==> src/rtl/mem_pkg.sv <==
// Shared definitions for the MEM pipeline stage: access sizes, FSM states,
// byte-enable base patterns and the watchdog counter sizing helper.
package mem_pkg;

  localparam logic [1:0] SZ_BYTE = 2'b00;
  localparam logic [1:0] SZ_HALF = 2'b01;
  localparam logic [1:0] SZ_WORD = 2'b10;

  localparam logic [3:0] BE_BYTE = 4'b0001;
  localparam logic [3:0] BE_HALF = 4'b0011;
  localparam logic [3:0] BE_WORD = 4'b1111;

  typedef enum logic {
    IDLE = 1'b0,
    BUSY = 1'b1
  } state_e;

  // Watchdog counter width: enough bits for the limit, clamped to 8..16.
  function automatic int cnt_width(input int cycles);
    int w;
    w = $clog2(cycles + 1);
    if (w < 8)  w = 8;
    if (w > 16) w = 16;
    return w;
  endfunction

endpackage

==> src/rtl/mem_stage_if.sv <==
// Data-memory request/acknowledge bus between the MEM stage (master) and
// the data memory (slave).
interface mem_stage_if #(
  parameter int AW = 32
);
  logic          mem_req_o;
  logic          mem_we_o;
  logic [AW-1:0] mem_addr_o;
  logic [3:0]    mem_be_o;
  logic [31:0]   mem_wdata_o;
  logic          mem_ack_i;
  logic [31:0]   mem_rdata_i;

  modport master (
    output mem_req_o, mem_we_o, mem_addr_o, mem_be_o, mem_wdata_o,
    input  mem_ack_i, mem_rdata_i
  );

  modport slave (
    input  mem_req_o, mem_we_o, mem_addr_o, mem_be_o, mem_wdata_o,
    output mem_ack_i, mem_rdata_i
  );
endinterface

==> src/rtl/mem_stage_load_align.sv <==
// Load lane extraction: picks the byte/half addressed by addr[1:0] out of the
// read word and sign- or zero-extends it to 32 bits.
module load_align
  import mem_pkg::*;
(
  input  logic [31:0] rdata_i,
  input  logic [1:0]  addr_i,
  input  logic [1:0]  size_i,
  input  logic        ext_i,
  output logic [31:0] data_o
);

  logic [7:0]  lane [4];
  logic [7:0]  byte_sel;
  logic [15:0] half_sel;

  for (genvar gi = 0; gi < 4; gi++) begin : g_lane
    assign lane[gi] = rdata_i[8*gi +: 8];
  end

  always_comb begin
    byte_sel = lane[addr_i];
    half_sel = addr_i[1] ? rdata_i[31:16] : rdata_i[15:0];
    case (size_i)
      SZ_BYTE: data_o = {{24{ext_i & byte_sel[7]}}, byte_sel};
      SZ_HALF: data_o = {{16{ext_i & half_sel[15]}}, half_sel};
      default: data_o = rdata_i;
    endcase
  end

endmodule

==> src/rtl/mem_stage.sv <==
// MEM pipeline stage: issues one load/store at a time on a req/ack bus, stalls
// upstream while busy and registers the MEM/WB outputs. Optional watchdog
// enabled by defining MEM_TIMEOUT_EN.
module mem_stage
  import mem_pkg::*;
#(
  parameter int AW             = 32,
  parameter int TIMEOUT_CYCLES = 255
) (
  input  logic        clk_i,
  input  logic        rst_i,
  input  logic        RegWrite_i,
  input  logic        MemtoReg_i,
  input  logic        MemWrite_i,
  input  logic        ExtOp_i,
  input  logic [1:0]  size_i,
  input  logic [31:0] ALUdata_i,
  input  logic [31:0] Write_data_i,
  input  logic [4:0]  instr_i,
  output logic        stall_o,
  mem_stage_if.master mem,
  output logic        RegWrite_o,
  output logic        MemtoReg_o,
  output logic [31:0] ReadData_o,
  output logic [31:0] ALUdata_o,
  output logic [4:0]  instr_o,
  output logic        misalign_o,
  output logic        timeout_o
);

  if (TIMEOUT_CYCLES < 1 || TIMEOUT_CYCLES > 65535) begin : g_bad_cfg
    $error("mem_stage: TIMEOUT_CYCLES must be within 1..65535");
  end

  state_e      state_q;
  logic [31:0] alu_q;
  logic [31:0] wdata_q;
  logic [3:0]  be_q;
  logic        we_q;
  logic        ext_q;
  logic        rw_q;
  logic        mtr_q;
  logic [1:0]  size_q;
  logic [4:0]  rd_q;

  logic        wb_rw_q;
  logic        wb_mtr_q;
  logic [31:0] wb_read_q;
  logic [31:0] wb_alu_q;
  logic [4:0]  wb_rd_q;
  logic        misalign_q;
  logic        timeout_q;

  logic        mem_op;
  logic        aligned;
  logic        busy;
  logic        to_hit;
  logic [3:0]  be_d;
  logic [31:0] wdata_d;
  logic [31:0] ld_data;

  always_comb begin
    mem_op  = MemtoReg_i | MemWrite_i;
    aligned = ~|ALUdata_i[1:0];
    be_d    = BE_WORD;
    wdata_d = Write_data_i;
    case (size_i)
      SZ_BYTE: begin
        aligned = 1'b1;
        be_d    = BE_BYTE << ALUdata_i[1:0];
        wdata_d = {4{Write_data_i[7:0]}};
      end
      SZ_HALF: begin
        aligned = ~ALUdata_i[0];
        be_d    = BE_HALF << ALUdata_i[1:0];
        wdata_d = {2{Write_data_i[15:0]}};
      end
      default: ;
    endcase
  end

  assign busy = (state_q == BUSY);

`ifdef MEM_TIMEOUT_EN
  localparam int CNT_W = cnt_width(TIMEOUT_CYCLES);
  logic [CNT_W-1:0] cnt_q;
  assign to_hit = busy & ~mem.mem_ack_i & (cnt_q == CNT_W'(TIMEOUT_CYCLES - 1));
`else
  assign to_hit = 1'b0;
`endif

  // Upstream may advance on the completing edge, whether by ack or watchdog.
  assign stall_o = ~rst_i & (busy ? ~(mem.mem_ack_i | to_hit) : (mem_op & aligned));

  assign mem.mem_req_o   = busy;
  assign mem.mem_we_o    = we_q;
  assign mem.mem_addr_o  = {alu_q[AW-1:2], 2'b00};
  assign mem.mem_be_o    = be_q;
  assign mem.mem_wdata_o = wdata_q;

  load_align u_load_align (
    .rdata_i (mem.mem_rdata_i),
    .addr_i  (alu_q[1:0]),
    .size_i  (size_q),
    .ext_i   (ext_q),
    .data_o  (ld_data)
  );

  always_ff @(posedge clk_i or posedge rst_i) begin
    if (rst_i) begin
      state_q    <= IDLE;
      alu_q      <= '0;
      wdata_q    <= '0;
      be_q       <= '0;
      we_q       <= 1'b0;
      ext_q      <= 1'b0;
      rw_q       <= 1'b0;
      mtr_q      <= 1'b0;
      size_q     <= '0;
      rd_q       <= '0;
      wb_rw_q    <= 1'b0;
      wb_mtr_q   <= 1'b0;
      wb_read_q  <= '0;
      wb_alu_q   <= '0;
      wb_rd_q    <= '0;
      misalign_q <= 1'b0;
      timeout_q  <= 1'b0;
`ifdef MEM_TIMEOUT_EN
      cnt_q      <= '0;
`endif
    end else begin
      misalign_q <= 1'b0;
      timeout_q  <= 1'b0;
      case (state_q)
        IDLE: begin
          wb_read_q <= '0;
          wb_alu_q  <= ALUdata_i;
          wb_rd_q   <= instr_i;
          if (mem_op && aligned) begin
            state_q  <= BUSY;
            alu_q    <= ALUdata_i;
            wdata_q  <= wdata_d;
            be_q     <= be_d;
            we_q     <= MemWrite_i;
            ext_q    <= ExtOp_i;
            rw_q     <= RegWrite_i & ~MemWrite_i;
            mtr_q    <= MemtoReg_i;
            size_q   <= size_i;
            rd_q     <= instr_i;
            wb_rw_q  <= 1'b0;
            wb_mtr_q <= 1'b0;
`ifdef MEM_TIMEOUT_EN
            cnt_q    <= '0;
`endif
          end else if (mem_op) begin
            misalign_q <= 1'b1;
            wb_rw_q    <= 1'b0;
            wb_mtr_q   <= 1'b0;
          end else begin
            wb_rw_q  <= RegWrite_i;
            wb_mtr_q <= MemtoReg_i;
          end
        end
        BUSY: begin
          if (mem.mem_ack_i) begin
            state_q   <= IDLE;
            wb_rw_q   <= rw_q;
            wb_mtr_q  <= mtr_q;
            wb_read_q <= we_q ? 32'd0 : ld_data;
            wb_alu_q  <= alu_q;
            wb_rd_q   <= rd_q;
          end else if (to_hit) begin
            state_q   <= IDLE;
            timeout_q <= 1'b1;
            wb_rw_q   <= 1'b0;
            wb_mtr_q  <= 1'b0;
            wb_read_q <= '0;
          end else begin
            wb_rw_q   <= 1'b0;
            wb_mtr_q  <= 1'b0;
            wb_read_q <= '0;
`ifdef MEM_TIMEOUT_EN
            cnt_q     <= cnt_q + 1'b1;
`endif
          end
        end
        default: state_q <= IDLE;
      endcase
    end
  end

  assign RegWrite_o = wb_rw_q;
  assign MemtoReg_o = wb_mtr_q;
  assign ReadData_o = wb_read_q;
  assign ALUdata_o  = wb_alu_q;
  assign instr_o    = wb_rd_q;
  assign misalign_o = misalign_q;
  assign timeout_o  = timeout_q;

endmodule
==> src/flat_wrapper.sv <==
// flat-port wrapper written by rule: the top's interface ports become plain ports
module mem_stage_flat import mem_pkg::*;
#(
  parameter int AW             = 32,
  parameter int TIMEOUT_CYCLES = 255
)
  (clk_i, rst_i, RegWrite_i, MemtoReg_i, MemWrite_i, ExtOp_i, size_i, ALUdata_i, Write_data_i, instr_i, stall_o, RegWrite_o, MemtoReg_o, ReadData_o, ALUdata_o, instr_o, misalign_o, timeout_o, mem_mem_req_o, mem_mem_we_o, mem_mem_addr_o, mem_mem_be_o, mem_mem_wdata_o, mem_mem_ack_i, mem_mem_rdata_i);
  mem_stage_if #(.AW(AW)) mem_i ();
  input  logic clk_i;
  input  logic rst_i;
  input  logic RegWrite_i;
  input  logic MemtoReg_i;
  input  logic MemWrite_i;
  input  logic ExtOp_i;
  input  logic [1:0] size_i;
  input  logic [31:0] ALUdata_i;
  input  logic [31:0] Write_data_i;
  input  logic [4:0] instr_i;
  output logic stall_o;
  output logic RegWrite_o;
  output logic MemtoReg_o;
  output logic [31:0] ReadData_o;
  output logic [31:0] ALUdata_o;
  output logic [4:0] instr_o;
  output logic misalign_o;
  output logic timeout_o;
  output wire logic [$bits(mem_i.mem_req_o)-1:0] mem_mem_req_o;
  output wire logic [$bits(mem_i.mem_we_o)-1:0] mem_mem_we_o;
  output wire logic [$bits(mem_i.mem_addr_o)-1:0] mem_mem_addr_o;
  output wire logic [$bits(mem_i.mem_be_o)-1:0] mem_mem_be_o;
  output wire logic [$bits(mem_i.mem_wdata_o)-1:0] mem_mem_wdata_o;
  input wire logic [$bits(mem_i.mem_ack_i)-1:0] mem_mem_ack_i;
  input wire logic [$bits(mem_i.mem_rdata_i)-1:0] mem_mem_rdata_i;
  assign mem_mem_req_o = mem_i.mem_req_o;
  assign mem_mem_we_o = mem_i.mem_we_o;
  assign mem_mem_addr_o = mem_i.mem_addr_o;
  assign mem_mem_be_o = mem_i.mem_be_o;
  assign mem_mem_wdata_o = mem_i.mem_wdata_o;
  assign mem_i.mem_ack_i = mem_mem_ack_i;
  assign mem_i.mem_rdata_i = mem_mem_rdata_i;
  mem_stage #(.AW(AW), .TIMEOUT_CYCLES(TIMEOUT_CYCLES)) u_core (.clk_i(clk_i), .rst_i(rst_i), .RegWrite_i(RegWrite_i), .MemtoReg_i(MemtoReg_i), .MemWrite_i(MemWrite_i), .ExtOp_i(ExtOp_i), .size_i(size_i), .ALUdata_i(ALUdata_i), .Write_data_i(Write_data_i), .instr_i(instr_i), .stall_o(stall_o), .mem(mem_i), .RegWrite_o(RegWrite_o), .MemtoReg_o(MemtoReg_o), .ReadData_o(ReadData_o), .ALUdata_o(ALUdata_o), .instr_o(instr_o), .misalign_o(misalign_o), .timeout_o(timeout_o));
endmodule
==> config.mk <==
export PLATFORM = ihp-sg13g2
export DESIGN_NAME = mem_stage_flat
export DESIGN_NICKNAME = d
export VERILOG_FILES = /design/src/rtl/mem_pkg.sv /design/src/rtl/mem_stage_if.sv /design/src/rtl/mem_stage_load_align.sv /design/src/rtl/mem_stage.sv /design/src/flat_wrapper.sv
export SDC_FILE = /design/constraint.sdc
export NUM_CORES = 1
export LEC_CHECK = 0
export ABC_AREA = 1
export BUFFER_PORTS_ARGS = -buffer_cell sg13g2_buf_2
export CAP_MARGIN = 20
export CORE_UTILIZATION = 40
export DETAILED_ROUTE_END_ITERATION = 8
export PLACE_DENSITY = 0.6
export SLEW_MARGIN = 30
export SYNTH_ARGS = -nofsm -noshare
export SYNTH_HDL_FRONTEND = slang
export SYNTH_HIERARCHICAL = 1
export SYNTH_SLANG_ARGS = --single-unit
==> constraint.sdc <==
create_clock -name clk_i -period 3.53 [get_ports clk_i]
set_input_delay 0 -clock clk_i [delete_from_list [all_inputs] [get_ports clk_i]]
set_output_delay 0 -clock clk_i [all_outputs]
set_load 0.1 [all_outputs]
; ---- Word level (Yosys, flattened, before mapping)
; Cells that the tools add are included.
; W data, S select, Z words.
[totals]
wordCells = 70
out_inout_bits = 144
register_bits = 152
[classes]
shifts = 2
n_reduce_logical = 6
n_eq_ne = 3
n_lt_le_gt_ge = 1
bitwise = 12
n_mux = 30
[ops]
columns = operator, n
row1 = $pmux W32 S2, 4
row2 = $mux W32, 3
row3 = $bmux W8 S2, 1
row4 = $mux W16, 1
row5 = $mux W8, 2
row6 = $mux W1, 12
row7 = $pmux W5 S2, 1
row8 = $pmux W1 S2, 4
row9 = $pmux W4 S2, 1
row10 = $and A1 B1 Y1, 5
row11 = $mux W5, 1
row12 = $not A1 Y1, 5
row13 = $eq A2 B1 Y1 const B, 2
row14 = $logic_not A2 Y1, 2
row15 = $shl A1 B2 Y4 const A, 1
row16 = $shl A2 B2 Y4 const A, 1
row17 = $ge A3 B3 Y1 const B, 1
row18 = $not A2 Y3, 1
row19 = $ne A2 B2 Y1 const B, 1
row20 = $reduce_and A2 Y1, 1
row21 = $reduce_or A2 Y1, 1
row22 = $logic_and A1 B1 Y1, 1
row23 = $logic_not A1 Y1, 1
row24 = $or A1 B1 Y1, 1

; ---- Depth between registers and ports, before layout
; Gate-level depths: netlist (run 1).
[logic_depth]
depth_word = 9
depth_mapped = 9

; ---- Modules after synthesis
; Netlist (run 1), hierarchy kept.
[by_module_without_submodules]
columns = mod, seq_area_each_um2, instances, cells_each, area_per_inst_um2
row1 = mem_stage, 7446.3, 1, 745, 13078.2
row2 = load_align, 0.0, 1, 139, 1284.4

; ---- Worst setup path before layout (run 1)
; Ideal clock, no wire load.
[synth_timing]
path_kind = register -> output
start = register u_core.state_q (netlist: u_core/mem.mem_req_o)
end = output port stall_o
required_time_ns = 3.530
n_path_buf = 2
stages_incl_launch_ff = 8
arrival_ns = 1.238
path_slack_ns = 2.292
cell_sequence = dfrbpq_1 inv_2 nand2_2 inv_1 nand2_2 buf_8 buf_16 a21oi_2
[synth_via]
elab_chain_len = 2
[synth_lines]
columns = element, line
row1 = "start, declared", mem_stage.sv:35  ; state_e state_q;
row2 = "start signal, assigned", mem_stage.sv:111  ; state_q <= IDLE;
row3 = "start signal, assigned", mem_stage.sv:140  ; state_q <= BUSY;
row4 = "start signal, assigned", mem_stage.sv:166  ; state_q <= IDLE;
row5 = $mux W1, mem_stage.sv:93  ; assign stall_o = ~rst_i & (busy ? ~(mem.mem_ack_i | to_hit) : (mem_op & aligned));
row6 = $and A1 B1 Y1, mem_stage.sv:93
row7 = "end, declared", flat_wrapper.sv:19  ; output logic stall_o;
; No other way between the ends.

; ---- Worst setup path in the final report (run 1)
[layout_timing]
start = register u_core.state_q (netlist: u_core/mem.mem_req_o)
end = register u_core.wdata_q[28] (netlist: u_core/mem.mem_wdata_o[28])
[layout_via]
elab_chain_len = 2
[layout_lines]
columns = element, line
row1 = $not A1 Y1 (no source line), --
row2 = $reduce_and A2 Y1 (no source line), --
row3 = "end signal, assigned", mem_stage.sv:142  ; wdata_q <= wdata_d;
row4 = "end, declared", mem_stage.sv:37  ; logic [31:0] wdata_q;
; No other way between the ends.
; A chain may end at the register's enable or synchronous reset.

==> run metrics, run 1 <==
r2r startpoint=u_core/mem.mem_req_o$_DFF_PP0_; flops & latches, synth=152; worst-case reg-to-reg path depth=9; setup TNS=0 ns; Tightest Pin Transition=0.324 ns; failing checks=max-fanout violations; final hold violations=0; largest net degree at the start of global routing=17; pre-CTS setup slack=1.93 ns; commonest non-fill, non-tap cell in the layout=nand2_1; fin crit share=45.8%; global-route total usage across every layer=9.16%; clock root buffer=buf_8; PD cells=375 nW/um2; Filler Cell Count=1,894; Avg Cell Area, Syn=16.2 um2; CTS Buf Count=49; Reg2Reg Capture Point=u_core/mem.mem_wdata_o[28]$_DFFE_PP0P_; routed length per instance=26.7 um; worst min-delay path category=input pin to async pin; first-pass GRT wire length=53,400 um; clock sink total=152; Switching Share=34.1%; Reg power frac=41.5%; synthesis warning total=5; DRT Pass-1 Iters=5; Clk pwr share=26.8%; layout cell share with drive strength beyond 1=33.4%; chip width=224 um; Pleak=1150 nW; cell area after synthesis=14,400 um2; Clock Skews=0.00711 ns; Worst-Skew Late Latency=0.37 ns; crit path launch type=register; VDD IR max=10,200 uV; gate count of the mapped netlist=884; CP Max Fanout=8; vias in the first global route=7,568; Peak Freq=619 MHz; Internal=0.00477 W; max-slew violations=0; Synth cell types=24; Setup CP Type=register to register; Area Growth Syn to Fin=34.6%; port buffer count=250; CP Data Required Time=3.78 ns; FP Rows=49; Final Setup Violations=0; sequential cell area=7450 um2; via count=7,171; drt drc=0; Net Switching=0.00247 W; final worst setup slack=1.91 ns; post-CTS sizing=0; Clock Tree Buf Depth=3; initial DRC count=317; Comb power frac=31.7%; # Post-CTS Setup Buffers=0; CP endpoint kind=register; Well Taps=0; CTS tree=built; diode count=0; placer congestion estimate=0.566; GRT Residual Overflow=0; DP Wirelength=26,300 um; max-fanout violation count=1; register area share after synthesis=51.8%; antenna viol nets, final=0; CTS Hold Bufs=116; most frequent cells in the layout=nand2_1 (282), buf_2 (250), dfrbpq_1 (152); slew margin rel.=87.1%; Min Clock Period, post-route=1.62 ns; core region area=35,000 um2; max_cap viols=0; Die H=224 um; Die ar.=50,400 um2; Final Core Density=55.2%; worst path arrival time=1.86 ns; outcome=finished with violations; final WL=35,000 um; register-to-register setup slack=1.91 ns; initial antenna violation count=0; Tot Pwr=0.00724 W; initial core utilization=41.0%; CP Launch Point=u_core/mem.mem_req_o$_DFF_PP0_; final net count=1,417; RSZ-0062 raised after global routing=no; fin cells=1,313; footprint of the multi-input gates=5310 um2; H-tree depth=5; CTS clock-pin slew for the worst setup and hold paths=0.03 ns; Top Ports=254; DR vias/cell=5.46; Placed Cells=1,140
registers in the layout, summed over array words and instances (netlist names), 2 cells and up:
| register | flops |
|---|---|
| u_core/ALUdata_o | 32 |
| u_core/ReadData_o | 32 |
| u_core/alu_q | 32 |
| u_core/mem.mem_wdata_o | 32 |
| u_core/instr_o | 5 |
| u_core/rd_q | 5 |
| u_core/mem.mem_be_o | 4 |
| u_core/size_q | 2 |
worst max-delay path by stage:
| stage | to | slack (ns) | depth (start not counted) |
|---|---|---|---|
| 4_1_cts | stall_o | 1.93 | 8 |
| 6_report | u_core/mem.mem_wdata_o[28]$_DFFE_PP0P_ | 1.91 | 9 |
| 2_1_floorplan | u_core/ALUdata_o[0]$_DFFE_PP0P_ | 0.73 | 1 |
| 3_5_place_dp | u_core/mem.mem_wdata_o[28]$_DFFE_PP0P_ | 1.93 | 9 |
| 5_1_grt | u_core/mem.mem_wdata_o[28]$_DFFE_PP0P_ | 1.73 | 9 |
| 3_3_place_gp | u_core/mem.mem_wdata_o[28]$_DFFE_PP0P_ | 1.98 | 9 |
critical path: stages, from the launching register on:
cell and delay [ns]:
dfrbpq_1 0.18, inv_2 0.07, nand2_2 0.09, a21oi_2 0.18, buf_1 0.20, buf_1 0.17, buf_1 0.19, buf_1 0.26
nand2_1 0.11, nand2_1 0.05
metal layers:
metal / track usage [%] / wire (um)
Metal2: 22.6 / 18200
Metal3: 14.6 / 15700
Metal4: 0.286 / 1030
Metal5: 0 / 0
stage by stage:
| step | hold slack [ns] | instance area [um2] |
|---|---|---|
| final | 0.127 | 19300 |
| after detailed placement | 0.171 | 15900 |
| after CTS | 0.117 | 19300 |
| after global routing | 0.136 | 19300 |
| after global placement | 0.167 | 15900 |
| after floorplan | 0.0923 | 14400 |
cell type report:
class | instances | share of cell area (%)
sequential | 152 | 38.5
clock inverter | 8 | 0.225
tie | 3 | 0.113
multi-input combinational | 612 | 27.4
inverter | 36 | 1.13
clock buffer | 49 | 7.78
timing repair buffer | 453 | 24.8
cells in the mapped netlist (all sizes together):
cell type,number,area [um2]
dfrbpq,152,7450
dlygate4sd2,1,14.5
tielo,1,7.26
a22oi,6,65.1
nand2,409,3430
nand3,84,762
a21oi,5,61.7
nor2,13,105
buf,82,1370
nand4,1,10.9
nor2b,34,308
nand2b,33,299
o21ai,25,227
mux2,2,36.3
inv,36,218
power groups by stage:
stage / Combinational, W / Clock [W] / Sequential, W
finish: 0.00230 / 0.00194 / 0.00300
CTS: 0.00230 / 0.00196 / 0.00300
global placement: 0.00219 / 0 / 0.00302
detailed placement: 0.00220 / 0 / 0.00302
global route: 0.00241 / 0.00205 / 0.00303
floorplan: 0.00103 / 0 / 0.00383
kinds of logic after synthesis:
kind of cell / after synthesis / share of synthesized area, %
DFF: 152 / 51.8
muxes: 2 / 0.253
buffers and inverters: 119 / 11.2
other: 1 / 0.0505
AOI/OAI and AO/OA: 36 / 2.46
and+or+nand+nor: 574 / 34.2
(Power assumes the default switching activity.)
==> run 2: changes to the inputs <==
--- a/config.mk
+++ b/config.mk
@@ -5,12 +5,12 @@
 export SDC_FILE = /design/constraint.sdc
 export NUM_CORES = 1
 export LEC_CHECK = 0
-export ABC_AREA = 1
+export ABC_AREA = 0
 export BUFFER_PORTS_ARGS = -buffer_cell sg13g2_buf_2
 export CAP_MARGIN = 20
 export CORE_UTILIZATION = 40
 export DETAILED_ROUTE_END_ITERATION = 8
-export PLACE_DENSITY = 0.6
+export PLACE_DENSITY = 0.64
 export SLEW_MARGIN = 30
 export SYNTH_ARGS = -nofsm -noshare
 export SYNTH_HDL_FRONTEND = slang
==> constraint.sdc (replaced) <==
create_clock -name clk_i -period 1.4 [get_ports clk_i]
set_input_delay 0 -clock clk_i [delete_from_list [all_inputs] [get_ports clk_i]]
set_output_delay 0 -clock clk_i [all_outputs]
set_load 0.1 [all_outputs]
==> run metrics, run 2 <==
DR vias/cell=5.73 (was 5.46); initial antenna violation count=0 (unchanged); crit path launch type=input pin (was register); Die ar.=47,000 um2 (was 50,400 um2); H-tree depth=5 (unchanged); max-fanout violation count=1 (unchanged); Min Clock Period, post-route=1.33 ns; DRT Pass-1 Iters=4 (was 5); final net count=1,285 (was 1,417); worst path arrival time=1.33 ns (was 1.86 ns); Hold Path Sink=u_core/mem.mem_wdata_o[15]$_DFFE_PP0P_; most frequent cell after synthesis=dfrbpq_1 (was nand2_1); placer congestion estimate=0.553 (was 0.566); CTS clock-pin slew for the worst setup and hold paths=0.03 ns (about the same); area share of the largest cell type after synthesis=56.4% (was 51.8%); Peak Freq=752 MHz; Worst Hold Launch=size_i[1]; RSZ-0062 raised after global routing=yes (was no); final WL=33,600 um (was 35,000 um); first-pass GRT wire length=50,300 um (was 53,400 um); CTS tree=built (unchanged); Well Taps=0 (unchanged); Clock Tree Buf Depth=3 (unchanged); CP endpoint kind=output port (was register); Worst-Skew Late Latency=0.37 ns (about the same); gate count of the mapped netlist=731 (was 884); Metal4 Usage GRT=0.0651% (was 0.286%); # Post-CTS Setup Buffers=0 (unchanged); Setup CP Type=input pin to output port (was register to register); synthesis warning total=5 (unchanged); Synth Flop Type=dfrbpq_1 (unchanged); global-route total usage across every layer=9.30% (was 9.16%); Tightest Pin Transition=0.376 ns (was 0.324 ns); GR Layer Usage Metal2=23.8% (was 22.6%); chip width=217 um (was 224 um); core region area=32,200 um2 (was 35,000 um2); FP Rows=47 (was 49); Filler Cell Count=1,661 (was 1,894); Pleak=995 nW (was 1150 nW); cell area after synthesis=13,200 um2 (was 14,400 um2); worst-case reg-to-reg path depth=7 (was 9); Final Cell Area=19,000 um2 (was 19,300 um2); Synth area leader=dfrbpq_1 (unchanged); Reg2Reg Capture Point=u_core/ReadData_o[19]$_DFF_PP0_ (was u_core/mem.mem_wdata_o[28]$_DFFE_PP0P_); max-slew violations=0 (unchanged); routed length per instance=28.4 um (was 26.7 um); Area contributors post-synth=dfrbpq_1 (56%), mux2_1 (8.1%), a21oi_1 (7.1%), and2_1 (5.5%), o21ai_1 (3.4%) (was dfrbpq_1 (52%), nand2_1 (14%), nand2_2 (9.6%), nand3_1 (5.3%), buf_16 (4.4%)); commonest non-fill, non-tap cell in the layout=buf_2 (was nand2_1); most frequent cells in the layout=buf_2 (257), dfrbpq_1 (151), dlygate4sd3_1 (119) (was nand2_1 (282), buf_2 (250), dfrbpq_1 (152)); DP Wirelength=24,900 um (was 26,300 um); vias in the first global route=6,905 (was 7,568); final hold violations=0 (unchanged); Synth cell types=30 (was 24); r2r startpoint=u_core/alu_q[1]$_DFFE_PP0P_ (was u_core/mem.mem_req_o$_DFF_PP0_); register-to-register setup slack=0.13 ns (was 1.91 ns); GRT Max-Usage Layer=Metal2 (unchanged); flops & latches, synth=152 (unchanged); failing checks=max-fanout violations (unchanged); clock root buffer=buf_8 (unchanged); slew margin rel.=85.0% (was 87.1%); setup TNS=0 ns (unchanged); antenna viol nets, final=0 (unchanged); initial core utilization=41.0% (about the same); port buffer count=250 (unchanged); fin crit share=94.9%; Post-DP Area=15,500 um2 (was 15,900 um2); Die H=217 um (was 224 um); drt drc=0 (unchanged); VDD IR max=31,400 uV (was 10,200 uV); CP Max Fanout=7 (was 8); Area Growth Syn to Fin=44.0% (was 34.6%); Avg Cell Area, Syn=18.1 um2 (was 16.2 um2); layout cell share with drive strength beyond 1=27.2% (was 33.4%); initial DRC count=368 (was 317); largest net degree at the start of global routing=17 (unchanged); Clock Skews=0.00543 ns (was 0.00711 ns); CP Data Required Time=1.40 ns (was 3.78 ns); Post-synth top cells=dfrbpq_1 (152), a21oi_1 (104), and2_1 (80), buf_1 (60) (was nand2_1 (282), dfrbpq_1 (152), nand2_2 (127), nand3_1 (84), buf_1 (38)); WHS Path Cells=4; Final Setup Violations=0 (unchanged); PD cells=951 nW/um2 (was 375 nW/um2); worst min-delay path category=input pin to register (was input pin to async pin); clock sink total=152 (unchanged); CTS Buf Count=49 (unchanged); global routing usage on Metal3=14.4% (was 14.6%); Top Ports=254 (unchanged); register area share after synthesis=56.4% (was 51.8%); GRT Residual Overflow=0 (unchanged); via count=6,771 (was 7,171); diode count=0 (unchanged); outcome=finished with violations (unchanged); max_cap viols=0 (unchanged)
==> run 2: cell count changes after synthesis, moves of 24 or more <==
cell	previous run	this run
a21oi_1	2	104
inv_1	30	6
nand2_2	127	0
nand2_1	282	52
nand2b_1	33	3
o21ai_1	25	50
and2_1	0	80
nand3_1	84	2
mux2_1	2	59
nor2_1	10	59
==> run 2: what timing repair did <==
| action | 4_1_cts | 5_1_grt |
|---|---|---|
| endpoints found under the setup margin | 1 | 3 |
| hold buffers | 119 | 0 |
| pin swaps | 0 | 2 |
| resized for setup | 3 | 3 |
| endpoints found under the hold margin | 146 | 0 |
==> run 2: worst max path at each step <==
stage | from | endpoint | slack (ns)
floorplan | u_core/mem.mem_req_o$_DFF_PP0_ | stall_o | 0.10
finish | size_i[0] | stall_o | 0.07
global placement | u_core/alu_q[1]$_DFFE_PP0P_ | u_core/ReadData_o[20]$_DFF_PP0_ | 0.18
global route | size_i[0] | stall_o | -0.04
CTS | u_core/mem.mem_req_o$_DFF_PP0_ | stall_o | 0.04
detailed placement | u_core/alu_q[1]$_DFFE_PP0P_ | u_core/ReadData_o[31]$_DFF_PP0_ | 0.16
==> run 2: area by class of cell <==
cell class	count	area [um2]	area share (%)
tie	3	21.8	0.114
timing repair buffer	476	5060	26.6
clock inverter	8	43.5	0.229
inverter	6	41.7	0.219
multi-input combinational	487	4900	25.8
sequential	152	7450	39.2
clock buffer	49	1500	7.91
==> run 2: cells by family after synthesis <==
| logic type | after synthesis | synth area share (%) |
|---|---|---|
| and+or+nand+nor | 238 | 15.0 |
| AOI/OAI and AO/OA | 188 | 13.6 |
| DFF | 152 | 56.4 |
| buffers and inverters | 91 | 6.48 |
| muxes | 61 | 8.41 |
| other | 1 | 0.0549 |
==> run 2: worst max-delay path, stage by stage <==
cell	delay, ns
dlygate4sd3_1	0.36
buf_2	0.12
o21ai_1	0.14
nand4_1	0.15
buf_4	0.13
buf_4	0.11
o21ai_1	0.07
and2_2	0.16
buf_16	0.09
==> run 2: report_power, final <==
part           switching, W  total, W  internal [W]
logic               0.00421   0.00575       0.00154
registers          0.000369   0.00745       0.00708
clock network       0.00149   0.00489       0.00340
==> run 2: metrics by stage <==
| step | util, % | cells | setup WS (ns) | hold slack [ns] | total power [W] |
|---|---|---|---|---|---|
| after floorplan | - | 733 | 0.102 | 0.107 | 0.0119 |
| after global placement | 48.1 | 1005 | 0.182 | 0.181 | 0.0130 |
| after detailed placement | 48.1 | 1005 | 0.155 | 0.182 | 0.0130 |
| after CTS | 59.0 | 1181 | 0.0359 | 0.0152 | 0.0181 |
| after global routing | 59.0 | 1181 | -0.0411 | 0.0327 | 0.0187 |
| final | 59.0 | 1181 | 0.0709 | 0.0265 | 0.0181 |
==> run 2: layer usage <==
| layer | vias up | routed length, um |
|---|---|---|
| Metal3 | 152 | 14600 |
| Metal2 | 3155 | 18100 |
| Metal5 | - | 3 |
| Metal1 | 3462 | - |
| Metal4 | 2 | 873 |
